This run uses the IHP SG13G2 PDK with a modified .lib file. The gates' delay, capacitance and power values were changed, so the results differ from those of the original IHP SG13G2. The other PDK files (.lef, .gds, wire RC) are unchanged.

### config.mk
export PLATFORM = ihp-sg13g2
export DESIGN_NAME = dictr_cmd_parser
export DESIGN_NICKNAME = d
export VERILOG_FILES = /design/src/rtl/dictr_pkg.sv /design/src/rtl/dictr_digit_check.sv /design/src/rtl/dictr_cmd_parser.sv
export SDC_FILE = /design/constraint.sdc
export NUM_CORES = 1
export LEC_CHECK = 0
export ABC_AREA = 1
export BUFFER_PORTS_ARGS = -buffer_cell sg13g2_buf_2
export CAP_MARGIN = 5
export CORE_MARGIN = 30
export CORE_UTILIZATION = 30
export CTS_CLUSTER_DIAMETER = 30
export DETAILED_ROUTE_END_ITERATION = 7
export LIB_FILES = /design/modified/sg13g2_stdcell_typ_1p20V_25C.lib
export PLACE_DENSITY_LB_ADDON = 0.1
export SLEW_MARGIN = 20
export SYNTH_ARGS = -nofsm -noshare
export SYNTH_HDL_FRONTEND = slang
export SYNTH_SLANG_ARGS = --single-unit
### constraint.sdc
create_clock -name clk -period 3.1 [get_ports clk]
set_input_delay 0.465 -clock clk [delete_from_list [all_inputs] [get_ports clk]]
set_output_delay 0.465 -clock clk [all_outputs]
set_load 0.01 [all_outputs]
### src/rtl/dictr_pkg.sv
// Shared constants and state encoding for the dictr command parser.
// Holds the ASCII codes it recognises and the maximum digit value for each load field.
package dictr_pkg;

    localparam logic [7:0] ASCII_CR   = 8'h0D;
    localparam logic [7:0] ASCII_ESC  = 8'h1B;
    localparam logic [7:0] ASCII_S_UP = 8'h53;
    localparam logic [7:0] ASCII_S_LO = 8'h73;
    localparam logic [7:0] ASCII_L_UP = 8'h4C;
    localparam logic [7:0] ASCII_L_LO = 8'h6C;
    localparam logic [7:0] ASCII_ZERO = 8'h30;

    localparam logic [3:0] MAX_TENS = 4'd5;
    localparam logic [3:0] MAX_ONES = 4'd9;

    typedef enum logic [2:0] {
        IDLE    = 3'd0,
        GET_MT  = 3'd1,
        GET_MO  = 3'd2,
        GET_ST  = 3'd3,
        GET_SO  = 3'd4,
        WAIT_CR = 3'd5
    } parser_state_t;

    // Tens fields of minutes/seconds stop at 5; ones fields run to 9.
    function automatic logic [3:0] max_digit_for(input parser_state_t s);
        return (s == GET_MT || s == GET_ST) ? MAX_TENS : MAX_ONES;
    endfunction

endpackage

### src/rtl/dictr_digit_check.sv
// Converts an ASCII byte to BCD and checks that it is a decimal digit
// no greater than max_digit.
module dictr_digit_check
    import dictr_pkg::*;
(
    input  logic [7:0] ascii,
    input  logic [3:0] max_digit,
    output logic [3:0] bcd,
    output logic       in_range
);

    logic [7:0] offset;

    assign offset   = ascii - ASCII_ZERO;
    assign bcd      = offset[3:0];
    assign in_range = (ascii >= ASCII_ZERO) && (offset <= {4'd0, max_digit});

endmodule

### src/rtl/dictr_cmd_parser.sv
// UART command parser: 'S' starts the clock, CR stops it, and "Lmmss<CR>"
// loads a time value; every output pulse is registered.
module dictr_cmd_parser
    import dictr_pkg::*;
#(
    parameter logic [23:0] TIMEOUT_CYC = 24'd12_000_000
) (
    input  logic       clk,
    input  logic       rst,
    input  logic [7:0] rx_data,
    input  logic       rx_data_rdy,
    output logic       det_S,
    output logic       det_cr,
    output logic       ld_valid,
    output logic [3:0] ld_Mtens,
    output logic [3:0] ld_Mones,
    output logic [3:0] ld_Stens,
    output logic [3:0] ld_Sones,
    output logic       parse_err,
    output logic       busy
);

    parser_state_t state, state_next;
    logic [23:0]   idle_cnt;
    logic [3:0]    dig_mt, dig_mo, dig_st, dig_so;
    logic [3:0]    mt_next, mo_next, st_next, so_next;
    logic          det_s_next, det_cr_next, ld_valid_next, parse_err_next;
    logic [3:0]    bcd;
    logic          in_range;
    logic          timeout;

    dictr_digit_check u_digit_check (
        .ascii     (rx_data),
        .max_digit (max_digit_for(state)),
        .bcd       (bcd),
        .in_range  (in_range)
    );

    assign busy = (state != IDLE);

    // A byte arriving in the timeout cycle wins; the timeout is dropped.
    assign timeout = busy && !rx_data_rdy && (idle_cnt == TIMEOUT_CYC - 24'd1);

    always_comb begin
        // NOTE: every output gets a default first so no path leaves one unassigned and infers a latch.
        state_next     = state;
        det_s_next     = 1'b0;
        det_cr_next    = 1'b0;
        ld_valid_next  = 1'b0;
        parse_err_next = 1'b0;
        mt_next        = dig_mt;
        mo_next        = dig_mo;
        st_next        = dig_st;
        so_next        = dig_so;

        if (rx_data_rdy) begin
            unique case (state)
                IDLE: begin
                    if (rx_data == ASCII_S_UP || rx_data == ASCII_S_LO)
                        det_s_next = 1'b1;
                    else if (rx_data == ASCII_CR)
                        det_cr_next = 1'b1;
                    else if (rx_data == ASCII_L_UP || rx_data == ASCII_L_LO)
                        state_next = GET_MT;
                end
                GET_MT, GET_MO, GET_ST, GET_SO: begin
                    if (rx_data == ASCII_ESC) begin
                        state_next = IDLE;
                    end else if (in_range) begin
                        unique case (state)
                            GET_MT:  begin mt_next = bcd; state_next = GET_MO;  end
                            GET_MO:  begin mo_next = bcd; state_next = GET_ST;  end
                            GET_ST:  begin st_next = bcd; state_next = GET_SO;  end
                            default: begin so_next = bcd; state_next = WAIT_CR; end
                        endcase
                    end else begin
                        parse_err_next = 1'b1;
                        state_next     = IDLE;
                    end
                end
                WAIT_CR: begin
                    state_next = IDLE;
                    if (rx_data == ASCII_CR)
                        ld_valid_next = 1'b1;
                    else if (rx_data != ASCII_ESC)
                        parse_err_next = 1'b1;
                end
                default: state_next = IDLE;
            endcase
        end else if (timeout) begin
            parse_err_next = 1'b1;
            state_next     = IDLE;
        end
    end

    always_ff @(posedge clk) begin
        // NOTE: sequential state uses non-blocking assignments so every flop samples pre-edge values.
        if (rst) begin
            state     <= IDLE;
            det_S     <= 1'b0;
            det_cr    <= 1'b0;
            ld_valid  <= 1'b0;
            parse_err <= 1'b0;
            dig_mt    <= 4'd0;
            dig_mo    <= 4'd0;
            dig_st    <= 4'd0;
            dig_so    <= 4'd0;
            ld_Mtens  <= 4'd0;
            ld_Mones  <= 4'd0;
            ld_Stens  <= 4'd0;
            ld_Sones  <= 4'd0;
        end else begin
            state     <= state_next;
            det_S     <= det_s_next;
            det_cr    <= det_cr_next;
            ld_valid  <= ld_valid_next;
            parse_err <= parse_err_next;
            dig_mt    <= mt_next;
            dig_mo    <= mo_next;
            dig_st    <= st_next;
            dig_so    <= so_next;
            // Outputs only change on a completed load, so partial digits never leak.
            if (ld_valid_next) begin
                ld_Mtens <= mt_next;
                ld_Mones <= mo_next;
                ld_Stens <= st_next;
                ld_Sones <= so_next;
            end
        end
    end

    always_ff @(posedge clk) begin
        if (rst || rx_data_rdy || !busy)
            idle_cnt <= 24'd0;
        else
            idle_cnt <= idle_cnt + 24'd1;
    end

endmodule

### ihp-sg13g2_excerpts/config.mk
# From ihp-sg13g2/config.mk (excerpt)
# A value set with ?= is a default, which the design's own settings replace.
export DONT_USE_CELLS += \
sg13g2_lgcp_1 \
sg13g2_sighold \
sg13g2_slgcp_1 \
sg13g2_dfrbp_2
export IO_PLACER_V ?= Metal2
export IO_PLACER_H ?= Metal3
export MIN_ROUTING_LAYER    ?= Metal2
export MAX_ROUTING_LAYER    ?= Metal5
### ihp-sg13g2_excerpts/tech.lef
# From ihp-sg13g2/lef/sg13g2_tech.lef (excerpt)
LAYER Metal1
  TYPE ROUTING ;
  DIRECTION HORIZONTAL ;
  PITCH 0.42 ;
  WIDTH 0.16 ;
END Metal1
LAYER Metal2
  TYPE ROUTING ;
  DIRECTION VERTICAL ;
  PITCH 0.48 ;
  WIDTH 0.20 ;
END Metal2
LAYER Metal3
  TYPE ROUTING ;
  DIRECTION HORIZONTAL ;
  PITCH 0.42 ;
  WIDTH 0.20 ;
END Metal3
LAYER Metal4
  TYPE ROUTING ;
  DIRECTION VERTICAL ;
  PITCH 0.48 ;
  WIDTH 0.20 ;
END Metal4
LAYER Metal5
  TYPE ROUTING ;
  DIRECTION HORIZONTAL ;
  PITCH 0.42 ;
  WIDTH 0.20 ;
END Metal5
# From ihp-sg13g2/lef/sg13g2_stdcell.lef (excerpt)
SITE CoreSite
  CLASS CORE ;
  SIZE 0.48 BY 3.78 ;
END CoreSite
### ihp-sg13g2_excerpts/setRC.tcl
# From ihp-sg13g2/setRC.tcl (excerpt)
# kohm/um and pF/um, for estimates until the routed wires are extracted.
set_layer_rc -layer Metal2 -resistance 2.53519E-03 -capacitance 1.69121E-04
set_layer_rc -layer Metal3 -resistance 1.54329E-03 -capacitance 1.82832E-04
set_layer_rc -layer Metal4 -resistance 6.31424E-04 -capacitance 1.66454E-04
set_layer_rc -layer Metal5 -resistance 6.84051E-04 -capacitance 8.57431E-05
set_wire_rc -signal -resistance 2.07259E-03 -capacitance 1.73072E-04
set_wire_rc -clock -resistance 2.48603E-03 -capacitance 1.44812E-04
### ihp-sg13g2_excerpts/modified/cells.lib
/* modified .lib: these are not the original PDK's values */
/* An excerpt, not the whole library; the values are the modified ones that the flow read. Cells:
   for some kinds of gate, the type with the most instances after synthesis of run 1. Some cells of
   the worst setup path after layout of run 1 are included. Some of that path's arcs have their
   delay table, with only the index points near the path's slews and loads. Where several tables fit
   an arc's edges, the slowest sets its delay; tables that set no delay on this path are left out.
   Further tables are examples, with their first few index points only. Other cells, attributes and
   tables are omitted. */
/* /design/modified/sg13g2_stdcell_typ_1p20V_25C.lib (modified) */
library (sg13g2_stdcell_typ_1p20V_25C) {
  delay_model : table_lookup;
  capacitive_load_unit (1,pf);
  leakage_power_unit : "1pW";
  time_unit : "1ns";
  voltage_unit : "1V";
  input_threshold_pct_fall : 50;
  input_threshold_pct_rise : 50;
  nom_voltage : 1.2;
  output_threshold_pct_fall : 50;
  output_threshold_pct_rise : 50;
  slew_lower_threshold_pct_fall : 20;
  slew_lower_threshold_pct_rise : 20;
  slew_upper_threshold_pct_fall : 80;
  slew_upper_threshold_pct_rise : 80;
  power_lut_template (POWER_7x7ds1) {
    variable_1 : input_transition_time;
    variable_2 : total_output_net_capacitance;
  }
  lu_table_template (TIMING_DELAY_7x7ds1) {
    variable_1 : input_net_transition;
    variable_2 : total_output_net_capacitance;
  }
  power_lut_template (passive_POWER_7x1ds1) {
    variable_1 : input_transition_time;
  }
  cell (sg13g2_a21oi_1) {
    area : 9.072;
    cell_leakage_power : 133.938;
    pin (Y) {
      direction : "output";
      function : "!((A1*A2)+B1)";
      max_capacitance : 0.3;
      timing () {
        related_pin : "B1";
        timing_sense : negative_unate;
        timing_type : combinational;
        when : "(A1 * !A2)";
        cell_fall (TIMING_DELAY_7x7ds1) {
          index_1 ("0.0186, 0.0966");
          index_2 ("0.001, 0.0234");
          values ( \
            "0.0224837, 0.0750966", \
            "0.044489, 0.121728" \
          );
        }
      }
    }
    pin (A1) {
      direction : "input";
      capacitance : 0.00301392;
      rise_capacitance : 0.00298592;
      fall_capacitance : 0.00304192;
    }
    pin (A2) {
      direction : "input";
      capacitance : 0.00304949;
      rise_capacitance : 0.00309582;
      fall_capacitance : 0.00300316;
    }
    pin (B1) {
      direction : "input";
      capacitance : 0.00287829;
      rise_capacitance : 0.0029488;
      fall_capacitance : 0.00280779;
    }
  }
  cell (sg13g2_buf_1) {
    area : 7.2576;
    cell_leakage_power : 70.6029;
    pin (X) {
      direction : "output";
      function : "A";
      max_capacitance : 0.3;
      timing () {
        related_pin : "A";
        timing_sense : positive_unate;
        timing_type : combinational;
        cell_fall (TIMING_DELAY_7x7ds1) {
          index_1 ("0.0186, 0.0966, 0.174");
          index_2 ("0.001, 0.0234, 0.039");
          values ( \
            "0.0642919, 0.131627, 0.174184", \
            "0.104287, 0.173406, 0.216044", \
            "0.128614, 0.199426, 0.242197" \
          );
        }
      }
    }
    pin (A) {
      direction : "input";
      capacitance : 0.00201442;
      rise_capacitance : 0.00204053;
      fall_capacitance : 0.0019883;
    }
  }
  cell (sg13g2_buf_2) {
    area : 9.072;
    pin (X) {
      direction : "output";
      function : "A";
      max_capacitance : 0.6;
      timing () {
        related_pin : "A";
        timing_sense : positive_unate;
        timing_type : combinational;
        cell_fall (TIMING_DELAY_7x7ds1) {
          index_1 ("0.0966, 0.174");
          index_2 ("0.001, 0.0468");
          values ( \
            "0.118741, 0.195382", \
            "0.147842, 0.226807" \
          );
        }
      }
    }
    pin (A) {
      direction : "input";
      capacitance : 0.00233114;
      rise_capacitance : 0.00237007;
      fall_capacitance : 0.00229221;
    }
  }
  cell (sg13g2_dfrbpq_1) {
    area : 48.9888;
    cell_leakage_power : 541.147;
    pin (Q) {
      direction : "output";
      function : "IQ";
      max_capacitance : 0.3;
      timing () {
        related_pin : "CLK";
        timing_sense : non_unate;
        timing_type : rising_edge;
        cell_rise (TIMING_DELAY_7x7ds1) {
          index_1 ("0.0186, 0.0966, 0.174");
          index_2 ("0.001, 0.0234");
          values ( \
            "0.225089, 0.319041", \
            "0.279192, 0.373971", \
            "0.316155, 0.41076" \
          );
        }
      }
    }
    pin (CLK) {
      direction : "input";
      capacitance : 0.00285277;
      rise_capacitance : 0.00305843;
      fall_capacitance : 0.00261283;
      internal_power () {
        rise_power (passive_POWER_7x1ds1) {
          index_1 ("0.0186, 0.0966, 0.174");
          values ( \
            "0.0193319, 0.0186559, 0.0187021" \
          );
        }
      }
    }
    pin (D) {
      direction : "input";
      capacitance : 0.00146221;
      rise_capacitance : 0.00145182;
      fall_capacitance : 0.00147261;
    }
    pin (RESET_B) {
      direction : "input";
      capacitance : 0.00523926;
      rise_capacitance : 0.00524949;
      fall_capacitance : 0.00523073;
    }
    ff (IQ,IQN) {
      clear : "RESET_B'";
      clocked_on : "CLK";
      next_state : "D";
    }
  }
  cell (sg13g2_inv_1) {
    area : 5.4432;
    cell_leakage_power : 52.9227;
    pin (Y) {
      direction : "output";
      function : "!(A)";
      max_capacitance : 0.3;
    }
    pin (A) {
      direction : "input";
      capacitance : 0.00246601;
      rise_capacitance : 0.00251051;
      fall_capacitance : 0.00242151;
    }
  }
  cell (sg13g2_inv_2) {
    area : 7.2576;
    pin (Y) {
      direction : "output";
      function : "!(A)";
      max_capacitance : 0.6;
      timing () {
        related_pin : "A";
        timing_sense : negative_unate;
        timing_type : combinational;
        cell_rise (TIMING_DELAY_7x7ds1) {
          index_1 ("0.0966, 0.174, 0.3294");
          index_2 ("0.001, 0.0468");
          values ( \
            "0.0451091, 0.169799", \
            "0.0553775, 0.214541", \
            "0.0676356, 0.284197" \
          );
        }
      }
    }
    pin (A) {
      direction : "input";
      capacitance : 0.0048804;
      rise_capacitance : 0.0049677;
      fall_capacitance : 0.00479308;
    }
  }
  cell (sg13g2_nand2_1) {
    area : 7.2576;
    cell_leakage_power : 112.119;
    pin (Y) {
      direction : "output";
      function : "!(A*B)";
      max_capacitance : 0.3;
    }
    pin (A) {
      direction : "input";
      capacitance : 0.0031168;
      rise_capacitance : 0.00316185;
      fall_capacitance : 0.00307176;
    }
    pin (B) {
      direction : "input";
      capacitance : 0.00321637;
      rise_capacitance : 0.00334371;
      fall_capacitance : 0.00308902;
    }
  }
  cell (sg13g2_nand3_1) {
    area : 9.072;
    pin (Y) {
      direction : "output";
      function : "!(A*B*C)";
      max_capacitance : 0.3;
      timing () {
        related_pin : "B";
        timing_sense : negative_unate;
        timing_type : combinational;
        cell_fall (TIMING_DELAY_7x7ds1) {
          index_1 ("0.0186, 0.0966");
          index_2 ("0.001, 0.0234");
          values ( \
            "0.0762402, 0.269759", \
            "0.1134, 0.318983" \
          );
        }
      }
    }
    pin (A) {
      direction : "input";
      capacitance : 0.00311015;
      rise_capacitance : 0.003149;
      fall_capacitance : 0.0030713;
    }
    pin (B) {
      direction : "input";
      capacitance : 0.00325025;
      rise_capacitance : 0.0033641;
      fall_capacitance : 0.0031364;
    }
    pin (C) {
      direction : "input";
      capacitance : 0.0032175;
      rise_capacitance : 0.00334827;
      fall_capacitance : 0.00308674;
    }
  }
  cell (sg13g2_nand4_1) {
    area : 10.8864;
    pin (Y) {
      direction : "output";
      function : "!(A*B*C*D)";
      max_capacitance : 0.3;
      timing () {
        related_pin : "A";
        timing_sense : negative_unate;
        timing_type : combinational;
        cell_fall (TIMING_DELAY_7x7ds1) {
          index_1 ("0.0186, 0.0966");
          index_2 ("0.001, 0.0234, 0.039");
          values ( \
            "0.0817133, 0.33778, 0.512962", \
            "0.119096, 0.385386, 0.561225" \
          );
        }
      }
    }
    pin (A) {
      direction : "input";
      capacitance : 0.00310071;
      rise_capacitance : 0.00313467;
      fall_capacitance : 0.00306675;
    }
    pin (B) {
      direction : "input";
      capacitance : 0.00325117;
      rise_capacitance : 0.00335554;
      fall_capacitance : 0.00314679;
    }
    pin (C) {
      direction : "input";
      capacitance : 0.0032714;
      rise_capacitance : 0.00338949;
      fall_capacitance : 0.0031533;
    }
    pin (D) {
      direction : "input";
      capacitance : 0.00323929;
      rise_capacitance : 0.00337097;
      fall_capacitance : 0.00310761;
    }
  }
  cell (sg13g2_nor2_1) {
    area : 7.2576;
    cell_leakage_power : 101.996;
    pin (Y) {
      direction : "output";
      function : "!(A+B)";
      max_capacitance : 0.3;
      timing () {
        related_pin : "A";
        timing_sense : negative_unate;
        timing_type : combinational;
        cell_rise (TIMING_DELAY_7x7ds1) {
          index_1 ("0.0186, 0.0966, 0.174");
          index_2 ("0.001, 0.0234, 0.039");
          values ( \
            "0.0792815, 0.326813, 0.496495", \
            "0.124004, 0.385636, 0.555889", \
            "0.148305, 0.43696, 0.609385" \
          );
        }
      }
      internal_power () {
        related_pin : "B";
        rise_power (POWER_7x7ds1) {
          index_1 ("0.0186, 0.0966");
          index_2 ("0.001, 0.0234, 0.039");
          values ( \
            "0.00206115, 0.00244667, 0.00244898", \
            "0.00198418, 0.00221294, 0.00224572" \
          );
        }
      }
    }
    pin (A) {
      direction : "input";
      capacitance : 0.00337515;
      rise_capacitance : 0.00334352;
      fall_capacitance : 0.00340679;
    }
    pin (B) {
      direction : "input";
      capacitance : 0.00324016;
      rise_capacitance : 0.00332197;
      fall_capacitance : 0.00315833;
    }
  }
  cell (sg13g2_o21ai_1) {
    area : 9.072;
    cell_leakage_power : 135.505;
    pin (Y) {
      direction : "output";
      function : "!((A1+A2)*B1)";
      max_capacitance : 0.3;
      timing () {
        related_pin : "A1";
        timing_sense : negative_unate;
        timing_type : combinational;
        cell_rise (TIMING_DELAY_7x7ds1) {
          index_1 ("0.0186, 0.0966, 0.174");
          index_2 ("0.001, 0.0234");
          values ( \
            "0.0741941, 0.248226", \
            "0.105837, 0.284196", \
            "0.126411, 0.314979" \
          );
        }
      }
      internal_power () {
        related_pin : "B1";
        rise_power (POWER_7x7ds1) {
          index_1 ("0.0186, 0.0966, 0.174");
          index_2 ("0.001, 0.0234");
          values ( \
            "0.00189875, 0.00247455", \
            "0.0017268, 0.00220992", \
            "0.00189305, 0.00204774" \
          );
        }
      }
    }
    pin (A1) {
      direction : "input";
      capacitance : 0.00360756;
      rise_capacitance : 0.00370667;
      fall_capacitance : 0.00350844;
    }
    pin (A2) {
      direction : "input";
      capacitance : 0.00357444;
      rise_capacitance : 0.00377447;
      fall_capacitance : 0.00337442;
    }
    pin (B1) {
      direction : "input";
      capacitance : 0.0034343;
      rise_capacitance : 0.00353059;
      fall_capacitance : 0.00333801;
    }
  }
  cell (sg13g2_or2_1) {
    area : 9.072;
    cell_leakage_power : 75.8307;
    pin (X) {
      direction : "output";
      function : "(A+B)";
      max_capacitance : 0.3;
      timing () {
        related_pin : "A";
        timing_sense : positive_unate;
        timing_type : combinational;
        cell_rise (TIMING_DELAY_7x7ds1) {
          index_1 ("0.0186, 0.0966");
          index_2 ("0.001, 0.0234, 0.039");
          values ( \
            "0.0653854, 0.141916, 0.192298", \
            "0.108495, 0.185632, 0.236076" \
          );
        }
      }
    }
    pin (A) {
      direction : "input";
      capacitance : 0.00254281;
      rise_capacitance : 0.00253308;
      fall_capacitance : 0.00255254;
    }
    pin (B) {
      direction : "input";
      capacitance : 0.00236603;
      rise_capacitance : 0.00241943;
      fall_capacitance : 0.00231263;
    }
  }
  cell (sg13g2_tiehi) {
    area : 7.2576;
    cell_leakage_power : 42.3883;
    pin (L_HI) {
      direction : "output";
      function : "1";
    }
  }
}
The following results are with the modified .lib, not the original.
Yosys cells after proc, flatten, opt, wreduce, memory -nomap -nowiden
Cells that the tools add are included.
{"block": "word_totals", "register_bits": 63, "word_cells": 95}
{"block": "classes", "n_addsub": 2, "order_cmp": 2, "eq_ne": 16, "n_mux": 41, "bitwise": 2, "reduce_logical": 18}
{"op": "2-to-1 mux 4 bit", "count": 21}
{"op": "equality test 8 x 7 -> 1 bit (second input constant)", "count": 4}
{"op": "adder 24 x 1 -> 24 bit (second input constant)", "count": 1}
{"op": "equality test 24 bit (second input constant)", "count": 1}
{"op": "2-to-1 mux 3 bit", "count": 7}
{"op": "2-to-1 mux 1 bit", "count": 10}
{"op": "!= test 3 bit (second input constant)", "count": 3}
{"op": "case mux 3 bit (3 select lines)", "count": 1}
{"op": "equality test 8 x 4 -> 1 bit (second input constant)", "count": 1}
{"op": "equality test 8 x 5 -> 1 bit (second input constant)", "count": 1}
{"op": ">= comparator 8 x 6 -> 1 bit (second input constant)", "count": 1}
{"op": "less-or-equal comparator 8 x 4 -> 1 bit", "count": 1}
{"op": "!= test 8 x 5 -> 1 bit (second input constant)", "count": 1}
{"op": "OR reduction 4 bit", "count": 2}
{"op": "subtractor 8 x 6 -> 8 bit (second input constant)", "count": 1}
{"op": "equality test 3 x 2 -> 1 bit (second input constant)", "count": 2}
{"op": "equality test 3 bit (second input constant)", "count": 2}
{"op": "case mux 3 bit (2 select lines)", "count": 1}
{"op": "OR reduction 3 bit", "count": 2}
{"op": "logical OR 1 bit", "count": 5}
{"op": "AND reduction 4 bit", "count": 1}
{"op": "equality test 3 x 1 -> 1 bit (second input constant)", "count": 1}
{"op": "logical AND 1 bit", "count": 3}
{"op": "logical NOT 3 bit", "count": 1}
{"op": "5 further kinds", "count": 7}

Longest topological paths before layout
Gate-level depths: netlist of run 1.
{"block": "depth", "word_depth": 9, "ltp_mapped": 15, "ltp_nobuf": 15}

Modules after synthesis
From an unflattened synthesis of run 1, not the netlist that was laid out.
{"block": "unflattened", "cells_unflattened": 361, "hier_area_um2": 5537.5}
{"module": "dictr_cmd_parser", "n_inst": 1, "cells_each": 339, "area_each_um2": 5343.4, "seq_area_each_um2": 3086.3}
{"module": "dictr_digit_check", "n_inst": 1, "cells_each": 22, "area_each_um2": 194.1, "seq_area_each_um2": 0.0}

Worst setup path before layout of run 1
No wires, ideal clock.
{"block": "synth_timing", "kind": "reg-to-reg", "start": "reg idle_cnt[1]", "end": "reg idle_cnt[22]", "arrival_ns": 2.215, "required_ns": 2.914, "path_slack_ns": 0.699, "stages_incl_launch_ff": 14, "period_less_slack_ns": 2.401, "path_cell_list": "dfrbpq_1 nand3_1 inv_2 nand4_1 inv_2 nand4_1 inv_2 nand4_1 inv_2 nand4_1 inv_2 nand4_1 o21ai_1 a21oi_1"}
{"block": "synth_between", "elab_chain_len": 1}
{"item": "start: declaration", "line": "dictr_cmd_parser.sv:24", "rtl": "logic [23:0] idle_cnt;"}
{"item": "start signal: assignment", "line": "dictr_cmd_parser.sv:136", "rtl": "idle_cnt <= idle_cnt + 24'd1;"}
{"item": "adder 24 x 1 -> 24 bit", "line": "dictr_cmd_parser.sv:136"}
Every way passes these cells.
A chain may end at the register's enable or synchronous reset.

Worst setup path in the final report of run 1
{"block": "layout_timing", "start": "reg idle_cnt[0]", "end": "reg idle_cnt[19]"}
The elaborated chain is that of the path after synthesis.

Cells and area after synthesis of run 1, for the excerpt's cell types
{"lib_cell": "dfrbpq_1", "count": 63, "area_um2": 3086.3}
{"lib_cell": "o21ai_1", "count": 44, "area_um2": 399.2}
{"lib_cell": "inv_1", "count": 41, "area_um2": 223.2}
{"lib_cell": "nor2_1", "count": 38, "area_um2": 275.8}
{"lib_cell": "a21oi_1", "count": 28, "area_um2": 254.0}
{"lib_cell": "nand2_1", "count": 26, "area_um2": 188.7}
{"lib_cell": "nand4_1", "count": 14, "area_um2": 152.4}
{"lib_cell": "nand3_1", "count": 13, "area_um2": 117.9}
{"lib_cell": "buf_1", "count": 12, "area_um2": 87.1}
{"lib_cell": "inv_2", "count": 5, "area_um2": 36.3}
{"lib_cell": "or2_1", "count": 1, "area_um2": 9.1}
{"lib_cell": "tiehi", "count": 1, "area_um2": 7.3}
{"lib_cell": "types not in the excerpt (6)", "count": 47, "area_um2": 435.4}
{"lib_cell": "all cells", "count": 333, "area_um2": 5272.6}

Worst setup path after layout of run 1, arc by arc
Extracted parasitics: loads include the wires, and delays are computed at the effective capacitance, not at the whole load.
{"block": "layout_path_start", "kind": "reg-to-reg", "launch_clock_arrival_ns": 0.3918}
{"lib_cell": "dfrbpq_1", "pins": "CLK->Q", "edges": "rise->rise", "wire_delay_in_ns": 0.0000, "input_slew_ns": 0.0391, "fanout": 3, "load_cap_pF": 0.0114, "arc_delay_ns": 0.2831}
{"lib_cell": "nand3_1", "pins": "B->Y", "edges": "rise->fall", "wire_delay_in_ns": 0.0001, "input_slew_ns": 0.0798, "fanout": 2, "load_cap_pF": 0.0106, "arc_delay_ns": 0.1919}
{"lib_cell": "inv_2", "pins": "A->Y", "edges": "fall->rise", "wire_delay_in_ns": 0.0001, "input_slew_ns": 0.1627, "fanout": 3, "load_cap_pF": 0.0127, "arc_delay_ns": 0.0931}
{"lib_cell": "nand4_1", "pins": "A->Y", "edges": "rise->fall", "wire_delay_in_ns": 0.0001, "input_slew_ns": 0.0739, "fanout": 2, "load_cap_pF": 0.0091, "arc_delay_ns": 0.2033}
{"lib_cell": "inv_2", "pins": "A->Y", "edges": "fall->rise", "wire_delay_in_ns": 0.0000, "input_slew_ns": 0.2046, "fanout": 3, "load_cap_pF": 0.0151, "arc_delay_ns": 0.1103}
{"lib_cell": "nand4_1", "pins": "A->Y", "edges": "rise->fall", "wire_delay_in_ns": 0.0002, "input_slew_ns": 0.0894, "fanout": 2, "load_cap_pF": 0.0106, "arc_delay_ns": 0.2290}
{"lib_cell": "inv_2", "pins": "A->Y", "edges": "fall->rise", "wire_delay_in_ns": 0.0001, "input_slew_ns": 0.2226, "fanout": 3, "load_cap_pF": 0.0118, "arc_delay_ns": 0.1007}
{"lib_cell": "nand4_1", "pins": "A->Y", "edges": "rise->fall", "wire_delay_in_ns": 0.0001, "input_slew_ns": 0.0823, "fanout": 3, "load_cap_pF": 0.0148, "arc_delay_ns": 0.2756}
{"lib_cell": "inv_2", "pins": "A->Y", "edges": "fall->rise", "wire_delay_in_ns": 0.0002, "input_slew_ns": 0.2832, "fanout": 2, "load_cap_pF": 0.0077, "arc_delay_ns": 0.0933}
{"lib_cell": "nand4_1", "pins": "A->Y", "edges": "rise->fall", "wire_delay_in_ns": 0.0000, "input_slew_ns": 0.0814, "fanout": 3, "load_cap_pF": 0.0132, "arc_delay_ns": 0.2554}
{"lib_cell": "inv_2", "pins": "A->Y", "edges": "fall->rise", "wire_delay_in_ns": 0.0001, "input_slew_ns": 0.2649, "fanout": 3, "load_cap_pF": 0.0131, "arc_delay_ns": 0.1132}
{"lib_cell": "nand4_1", "pins": "A->Y", "edges": "rise->fall", "wire_delay_in_ns": 0.0002, "input_slew_ns": 0.0941, "fanout": 1, "load_cap_pF": 0.0038, "arc_delay_ns": 0.1516}
{"lib_cell": "buf_2", "pins": "A->X", "edges": "fall->fall", "wire_delay_in_ns": 0.0000, "input_slew_ns": 0.1315, "fanout": 5, "load_cap_pF": 0.0213, "arc_delay_ns": 0.1662}
{"lib_cell": "buf_1", "pins": "A->X", "edges": "fall->fall", "wire_delay_in_ns": 0.0000, "input_slew_ns": 0.0575, "fanout": 1, "load_cap_pF": 0.0052, "arc_delay_ns": 0.0968}
{"lib_cell": "nand2_1", "pins": "A->Y", "edges": "fall->rise", "wire_delay_in_ns": 0.0000, "input_slew_ns": 0.0325, "fanout": 1, "load_cap_pF": 0.0034, "arc_delay_ns": 0.0483}
{"lib_cell": "a21oi_1", "pins": "B1->Y", "edges": "rise->fall", "wire_delay_in_ns": 0.0000, "input_slew_ns": 0.0744, "fanout": 1, "load_cap_pF": 0.0035, "arc_delay_ns": 0.0461}
{"block": "layout_capture", "arrival_ns": 2.8512, "required_ns": 3.3199, "path_slack_ns": 0.4688}

The following results are with the modified .lib, not the original.
==> results.md, run 1 <==
- First-pass GRT wire length: 14.92 mm
- Hold violation count in the final report: 0
- Nets: 464
- N_diodes: 0
- Worst reg2reg path depth: 15
- Final Power: 2.769 mW
- RR Startpoint: idle_cnt[0]
- WP data arrival: 2.85 ns
- Placed insts: 432
- Period utilisation layout: 84.88%
- Layout cell share with drive strength beyond 1: 12.61%
- Fraction of the yosys area taken by sequential cells: 58.53%
- Largest area contributor in the netlist: dfrbpq_1
- Post-synth cell types: 18
- Max-fanout violation count: 1
- CTS buffer count: 17
- Gr usage total: 3.669%
- RSZ-0062 raised after global routing: false
- CP Launch Type: flop
- CP startpoint: idle_cnt[0]
- Clock net sink count: 63
- Crit end category: flop
- Post-CTS Setup Inserts: 0
- Initial Utilization: 30.19%
- Vias in the first global route: 2439
- Mapped Area: 5273 um2
- Seq cells post-synth: 63
- IO Pins: 32
- Final Skew: between 0.003 and 0.004 ns
- CTS tree: done
- WHS: about 0.36 ns
- Top-area cell type share of the netlist area: 58.53%
- Root buffer cell: buf_4
- Worst Hold Path Cells: 2
- P&R area growth vs syn: 22.78%
- Fmax: 380.1 MHz
- Die area: 37080 um2
- Clock slew seen by the registers of the worst setup and hold paths: 0.04 ns
- Finish-stage setup viols: 0
- Failing checks: max-fanout violations
- Routed Antenna Nets: 0
- Non-filler cells, final: 452
- Area contributors post-synth: dfrbpq_1 59%, o21ai_1 7.6%, nor2_1 5.2%, a21oi_1 4.8%, inv_1 4.2%
- Setup TNS Final: 0 ns
- Routed via count: 2340
- Worst-Margin Slew: between 0.4 and 0.5 ns
- Syn Area/Cell: 15.83 um2
- Hold Path Class: in -> reg
- Peak supply drop: 3370 uV
- Post-DP HPWL: about 7.3 mm
- Die width: 192.6 um
- DRT Metal2 WL: 5.087 mm
- Syn. warnings: 1
- CTS Hold Buffers Added: 0
- Placement Rows: 35
- Post-Place Worst Slack: 0.3251 ns
- FF-to-FF setup slack: around 0.47 ns
- PortBufs: 31
- DR vias/cell: 5.177
- Relative slew slack: 81.89%
- Clock latency at the later pin of the worst-skew pair: 0.39 ns
- Routed WL: 9.395 mm
- CP Class: reg -> reg
- Mapped Cells: 333
- Fin. max-slew vios: 0
- Global route overflow: 0
- Routability cong.: 0.4714
- H-tree levels: 4
- DRC violations left: 0
- CP required: 3.32 ns
- Drt first-iter violations: between 60 and 70
- Initial antenna violation count: 0
- Cell Pwr Density: 427.7 nW/um2
- Maxcap violations: 0
- Status: finished with violations
- Bufs on Longest Clock Path: 2
- Metal3 Routed Length: 4.219 mm
- Worst-path fanout max: 5
- Leakage power: about 530 nW
- Routed wire per std cell: 20.79 um
- Core area: approximately 17000 um2
- Post-route setup slack: ~0.47 ns
- Tap Count: 0
- Fillers: 1154
- Die height: 192.6 um
- Initial DRT Pass Iterations: 4
- Critical R2R Capture: idle_cnt[19]
- Routed wl Metal4: 88 um
- Gates resized, CTS repair: 0
- Pin count of the biggest net entering global routing: 17
- Hold Crit Endpoint: dig_mo[2]
- Hold Startpoint: rst
- Post-route minimum period: 2.631 ns
[synthesized netlist by cell type, drive strengths merged]
cell type  count
nand4         14
nand3b         1
nand2         26
buf           12
nor3          19
nand3         13
dfrbpq        63
tiehi          1
nor2b          7
nand2b        17
nor2          38
or2            1
nor4           2
o21ai         44
a22oi          1
inv           46
a21oi         28
[cells in the final DEF, fill, tap and decap left out, drive strengths merged]
cell type / n
nand4: 14
nand2b: 17
nor2b: 7
nor3: 19
tiehi: 63
dfrbpq: 63
o21ai: 44
nand2: 26
a22oi: 1
nor4: 2
buf: 69
nand3: 13
nand3b: 1
or2: 1
nor2: 38
a21oi: 28
inv: 46
[per-layer routing]
| layer | up-vias | track usage (%) | part of all wire, % |
|---|---|---|---|
| Metal5 | - | 0 | 0 |
| Metal3 | 22 | 6.069 | 45 |
| Metal1 | 1332 | - | - |
| Metal2 | 986 | 8.907 | 54 |
| Metal4 | 0 | 0 | 0.94 |
[sequential cells by signal, indices dropped and copies added (netlist names)]
name	count
ld_valid	1
dig_so	4
idle_cnt	24
ld_Sones	4
state	3
dig_st	4
dig_mo	4
ld_Mtens	4
det_S	1
ld_Mones	4
dig_mt	4
ld_Stens	4
det_cr	1
parse_err	1
[cells by family after synthesis]
kind of cell	count (synthesis)	share of synthesized area [%]
buffers and inverters	58	6.573
and+or+nand+nor	138	22.16
AOI/OAI and AO/OA	73	12.59
other	1	0.1376
DFF	63	58.53
[cell type report]
type | instances | area, um2 | area share [%]
clock buffer | 18 | 406.4 | 6.278
inverter | 46 | 259.5 | 4.008
multi-input combinational | 211 | 1833 | 28.31
sequential | 63 | 3086 | 47.67
tie | 63 | 457.2 | 7.063
timing repair buffer | 51 | 431.8 | 6.670
[how the worst max path moves through the flow]
stage                         endpoint  slack [ns]  depth (start not counted)
after CTS                 idle_cnt[22]        0.31                         13
after floorplan           idle_cnt[22]        0.70                         13
final                     idle_cnt[19]        0.47                         15
after detailed placement  idle_cnt[23]        0.33                         13
after global placement    idle_cnt[22]        0.38                         13
after global routing      idle_cnt[20]        0.04                         15
[critical path, cell delays in order, from the launching register on]
cell,delay [ns]
dfrbpq_1,0.28
nand3_1,0.19
inv_2,0.09
nand4_1,0.20
inv_2,0.11
nand4_1,0.23
inv_2,0.10
nand4_1,0.28
inv_2,0.09
nand4_1,0.26
inv_2,0.11
nand4_1,0.15
buf_2,0.17
buf_1,0.10
nand2_1,0.05
a21oi_1,0.05
[report_power, final]
part	switching (mW)	internal (mW)	total, mW
sequential	0.00214	1.93	1.93
clock	0.222	0.562	0.785
combinational	0.0375	0.0170	0.0545
total	0.262	2.51	2.77
[metrics by stage]
stage	area, um2	util [%]
finish	6474	37.07
global route	6474	37.07
detailed placement	6051	34.65
CTS	6457	36.98
floorplan	5723	-
global placement	6051	34.65
Power figures use the tool's default switching activity.
==> inputs of run 2 (changes only) <==
--- a/config.mk
+++ b/config.mk
@@ -5,7 +5,7 @@
 export SDC_FILE = /design/constraint.sdc
 export NUM_CORES = 1
 export LEC_CHECK = 0
-export ABC_AREA = 1
+export ABC_AREA = 0
 export BUFFER_PORTS_ARGS = -buffer_cell sg13g2_buf_2
 export CAP_MARGIN = 5
 export CORE_MARGIN = 30
==> constraint.sdc (replaced) <==
create_clock -name clk -period 2.15 [get_ports clk]
set_input_delay 0.3225 -clock clk [delete_from_list [all_inputs] [get_ports clk]]
set_output_delay 0.3225 -clock clk [all_outputs]
set_load 0.01 [all_outputs]
The following results are with the modified .lib, not the original.
==> run 2 against run 1 <==
Effect of this change:
- non-clock buffer count increased by 22
- flip-flop and latch count unchanged
- via count rose by 5.0%
- power is 43% higher
- clock skew increased by 0.0039 ns
- synthesized area increased by 8.1%
- the run still ends with max-fanout violations unresolved
- setup slack worse by 0.21 ns
- fmax increased by 39%
- first-iteration DRC count increased by 27%
- synthesized cell count up 2.1%
- register-to-register slack got worse by 0.21 ns
==> results.md, run 2 <==
- Status: finished with violations
- Failing checks: max-fanout violations
- Clock net sink count: 63
- Routed wire per std cell: 21.41 um
- Die width: 197.8 um
- Routed Antenna Nets: 0
- Setup TNS Final: 0 ns
- Clock slew seen by the registers of the worst setup and hold paths: 0.05 ns
- Commonest non-fill, non-tap cell in the layout: tiehi
- Pin count of the biggest net entering global routing: 17
- Core area: ~19000 um2
- Seq cells post-synth: 63
- Most frequent cells in the layout: 63 x tiehi, 62 x dfrbpq_1, 42 x nor2_1
- Leakage power: 562.3 nW
- Syn. warnings: 1
- First-pass GRT wire length: about 16 mm
- Hold Path Class: in -> reg
- CTS buffer count: 17
- Routed via count: 2456
- Routability cong.: 0.4820
- CTS tree: done
- Area contributors post-synth: dfrbpq_1 54%, nor2_1 5.4%, nand3_1 4.0%, nand2_1 3.7%, a21oi_1 3.7%
- Post-route minimum period: roughly 1.9 ns
- CP Launch Type: flop
- Tap Count: 0
- Post-synth cell types: 29
- DRC violations left: 0
- Initial antenna violation count: 0
- FF-to-FF setup slack: 0.26 ns
- Drt first-iter violations: 84
- Crit end category: flop
- Worst-Margin Slew: 0.3642 ns
- Fin. max-slew vios: 0
- Fillers: between 1000 and 1500
- RSZ-0062 raised after global routing: false
- Reg with most FFs: idle_cnt
- Relative slew slack: 85.48%
- CP Class: reg -> reg
- Fmax: between 500 and 600 MHz
- Hold violation count in the final report: 0
- H-tree levels: 4
- N_diodes: 0
- Die area: 39130 um2
- Finish-stage setup viols: 0
- Post-synth top flop: dfrbpq_1
- Nets: 487
- Bufs on Longest Clock Path: 2
- IO Pins: 32
- Peak supply drop: between 6000 and 7000 uV
- Die height: a little under 200 um
- Syn Area/Cell: 16.76 um2
- P&R area growth vs syn: 24.01%
- Final Power: between 3 and 4 mW
- Global route overflow: 0
- Placed insts: 453
- Root buffer cell: buf_4
- Worst-path fanout max: 6
- Mapped Area: 5697 um2
- Non-filler cells, final: 475
- Layout cell share with drive strength beyond 1: 13.47%
- Final Skew: 0.007294 ns
- WHS: 0.1289 ns
- Vias in the first global route: 2658
- Top-count cell post-synth: dfrbpq_1
- Cell Pwr Density: 561.6 nW/um2
- CTS Hold Buffers Added: 0
- Routed WL: 10.17 mm
- DRT Metal2 WL: 5.657 mm
- Largest area contributor in the netlist: dfrbpq_1
- CP required: 2.34 ns
- Routed wl Metal4: between 40 and 50 um
- Gr usage total: 3.717%
- DR vias/cell: between 5 and 6
- Clock latency at the later pin of the worst-skew pair: 0.40 ns
- Post-DP HPWL: around 7.8 mm
- Max FFs per register: 24
- Final instance area: 7065 um2
- Period utilisation layout: between 80% and 90%
- WP data arrival: 2.08 ns
- Top-area cell type share of the netlist area: between 50% and 60%
- Fraction of the yosys area taken by sequential cells: between 50% and 60%
- Metal3 Routed Length: 4.464 mm
- Placement Rows: 36
- PortBufs: 31
- Max-fanout violation count: 1
- Initial DRT Pass Iterations: 4
- Post-DP Area: 6592 um2
- Initial Utilization: a little under a third
- Commonest cells post-synth: 63 x dfrbpq_1, 42 x nor2_1, 29 x nand2_1, 25 x nand3_1, 23 x a21oi_1
- Maxcap violations: 0
- Mapped Cells: 340
==> run 2: changes by cell type after synthesis, sizes merged, moves of 6 or more <==
cell,previous run,this run
o21ai,44,8
inv,46,13
nand3,13,25
nor2b,7,13
xnor2,0,9
xor2,0,14
buf,12,18
and2,0,10
nand2b,17,11
mux2,0,6
==> run 2: cells by family after synthesis <==
group                  Yosys count  share of synthesized area, %
other                            1                        0.1274
flip-flops                      63                         54.17
AO/OA/AOI/OAI                   34                         5.669
AND/OR/NAND/NOR                182                         28.69
buffers and inverters           31                         3.567
multiplexers                     6                         1.911
XOR/XNOR                        23                         5.860
==> run 2: timing repair <==
item	CTS	global route
gates resized for setup	0	6
setup buffers	0	4
endpoints found under the setup margin	0	25
==> run 2: worst max-delay path: stages, from the launching register on <==
cell and delay [ns]:
dfrbpq_1 0.33, nand3_1 0.15, buf_1 0.19, nor3_2 0.25
buf_1 0.24, nand3_1 0.19, xor2_1 0.20, nor2_1 0.14
==> run 2: per-layer routing <==
layer	global-route usage [%]	share of wire, %	up-vias
Metal3	5.961	44	7
Metal5	0	0	-
Metal2	9.265	56	1040
Metal1	-	-	1409
Metal4	0	0.46	0
==> run 2: worst paths after layout <==
check                                  from      endpoint  cells after the start
worst max-delay path            idle_cnt[5]  idle_cnt[12]                      7
worst min-delay path                    rst      state[2]                      2
worst max register to register  idle_cnt[5]  idle_cnt[12]                      7
worst min register to register  ld_Sones[1]   ld_Sones[1]                      2
==> run 2: final cells by class <==
type                    count  area [um2]  area share, %
flip-flops and latches     63        3088          43.71
multi-input cells         245        2429          34.39
inverters                  13       70.76          1.002
clock buffers              18       406.4          5.752
repair buffers             73       613.3          8.680
tie cells                  63       457.2          6.471
==> run 2: report_power, final <==
part	switching, mW	internal [mW]
logic	0.0390	0.0174
registers	0.000132	2.77
clock network	0.334	0.810
==> run 2: per-stage QoR <==
| step | utilization, % | setup WS (ns) |
|---|---|---|
| floorplan | - | 0.01932 |
| global placement | 35.29 | 0.08573 |
| detailed placement | 35.29 | 0.08608 |
| CTS | 37.46 | 0.04138 |
| global route | 37.82 | 0.03305 |
| finish | 37.82 | 0.2594 |
==> inputs of run 3 (changes only) <==
--- a/config.mk
+++ b/config.mk
@@ -14,6 +14,7 @@
 export DETAILED_ROUTE_END_ITERATION = 7
 export LIB_FILES = /design/modified/sg13g2_stdcell_typ_1p20V_25C.lib
 export PLACE_DENSITY_LB_ADDON = 0.1
+export RECOVER_POWER = 25
 export SLEW_MARGIN = 20
 export SYNTH_ARGS = -nofsm -noshare
 export SYNTH_HDL_FRONTEND = slang
The following results are with the modified .lib, not the original.
==> run 3 against run 2 <==
Effect of this change:
- combinational power is essentially flat
- register-to-register slack barely moved
- critical endpoint unchanged
- sequential power about the same
- highest routed layer unchanged
- power about the same
- core utilization is 0.19 points lower
- the run still ends with max-fanout violations unresolved
- flip-flop and latch count is the same
==> results.md, run 3 (synthesized netlist as in run 2, its figures left out) <==
- Peak supply drop: 6347 uV
- CTS tree: done
- Tap Count: 0
- Worst-path fanout max: 6
- Clock slew seen by the registers of the worst setup and hold paths: 0.05 ns
- Hold violation count in the final report: 0
- Routability cong.: 0.4820
- Post-DP HPWL: 7.805 mm
- Hold Startpoint: rst
- Clock net sink count: 63
- CTS buffer count: 17
- Final Power: 3.968 mW
- Die area: ~40000 um2
- Relative slew slack: between 80% and 90%
- Routed WL: 10.14 mm
- Gr usage total: 3.717%
- Critical R2R Capture: idle_cnt[12]
- Finish-stage setup viols: 0
- Failing checks: max-fanout violations
- Final Skew: 0.007294 ns
- First-pass GRT wire length: 16.37 mm
- Multi-input logic area: 2429 um2
- Worst-Margin Slew: 0.3642 ns
- Core area: 18680 um2
- Clock latency at the later pin of the worst-skew pair: roughly 0.40 ns
- Reg with most FFs: idle_cnt
- DRC violations left: 0
- Maxcap violations: 0
- Global route overflow: 0
- Routed wire per std cell: 21.35 um
- Fin. max-slew vios: 0
- Layout cell share with drive strength beyond 1: about 9%
- Register area: 3088 um2
- RSZ-0062 raised after global routing: false
- WP data arrival: between 2 and 2.5 ns
- Routed via count: between 2000 and 2500
- Post-DP Area: 6592 um2
- Hold Crit Endpoint: state[2]
- CP Class: reg -> reg
- Initial antenna violation count: 0
- DRT Metal2 WL: 5.650 mm
- Crit end category: flop
- P&R area growth vs syn: 23.38%
- H-tree levels: 4
- RR Startpoint: idle_cnt[5]
- Status: finished with violations
- IO Pins: 32
- Pin count of the biggest net entering global routing: 17
- CP startpoint: idle_cnt[5]
- Routed Antenna Nets: 0
- Period utilisation layout: 87.94%
- Most frequent cells in the layout: 63 x tiehi, 62 x dfrbpq_1, 55 x buf_1
- Metal3 Routed Length: 4.444 mm
- Fillers: 1259
- Root buffer cell: buf_4
- Vias in the first global route: 2658
- Die width: 197.8 um
- Drt first-iter violations: 89
- CTS Hold Buffers Added: 0
- Commonest non-fill, non-tap cell in the layout: tiehi
- Hold Path Class: in -> reg
- Nets: 487
- Fmax: 528.9 MHz
- Initial DRT Pass Iterations: 4
- Cell Pwr Density: 564.5 nW/um2
- Post-route minimum period: 1.891 ns
- Worst Hold Path Cells: 2
- Placement Rows: 36
- Max-fanout violation count: 1
- N_diodes: 0
- Max FFs per register: 24
- CP Launch Type: flop
- Setup TNS Final: 0 ns
- CP required: 2.34 ns
- Initial Utilization: 30.50%
- Routed wl Metal4: 47 um
- Die height: 197.8 um
- FF-to-FF setup slack: 0.26 ns
- Worst reg2reg path depth: 7
- Leakage power: 561.5 nW
- Bufs on Longest Clock Path: 2
- PortBufs: 31
- Final instance area: 7029 um2
- DR vias/cell: approximately 5.2
[run 3: critical path: stages (launching register included)]
cell      delay [ns]
dfrbpq_1        0.33
nand3_1         0.15
buf_1           0.19
nor3_2          0.25
buf_1           0.24
nand3_1         0.19
xor2_1          0.20
nor2_1          0.14
[run 3: layer usage]
| metal | vias up | track usage (%) | share of wire, % |
|---|---|---|---|
| Metal1 | 1409 | - | - |
| Metal2 | 1037 | 9.265 | 56 |
| Metal3 | 7 | 5.961 | 44 |
| Metal4 | 0 | 0 | 0.46 |
| Metal5 | - | 0 | 0 |
[run 3: cell type report]
| type | count | area share [%] |
|---|---|---|
| clock buffer | 18 | 5.782 |
| inverter | 13 | 1.007 |
| multi-input combinational | 245 | 34.56 |
| sequential | 63 | 43.93 |
| tie | 63 | 6.505 |
| timing repair buffer | 73 | 8.209 |
[run 3: worst max path at each step]
stage / end / slack, ns / cells past startpoint
4_1_cts: parse_err / 0.04 / 7
6_report: idle_cnt[12] / 0.26 / 7
5_1_grt: idle_cnt[21] / 0.03 / 7
3_3_place_gp: ld_Mtens[0] / 0.09 / 5
3_5_place_dp: state[1] / 0.09 / 8
2_1_floorplan: parse_err / 0.02 / 5
[run 3: repair_timing]
action	in CTS	in global routing
setup buffers	0	4
gates resized for setup	0	6
endpoints found under the setup margin	0	25
[run 3: power by group]
group          total (mW)  switching (mW)  internal, mW
clock                1.14           0.334         0.810
combinational      0.0564          0.0390        0.0174
sequential           2.77        0.000131          2.77
[run 3: per-stage QoR]
step                      cells  worst slack, ns  hold WS, ns  utilization, %
after CTS                   471          0.04138       0.1104           37.46
after detailed placement    453          0.08608       0.4053           35.29
after global routing        475          0.03305      0.09466           37.63
final                       475           0.2593       0.1289           37.63
after global placement      453          0.08573       0.4070           35.29
after floorplan             402          0.01932       0.3858               -
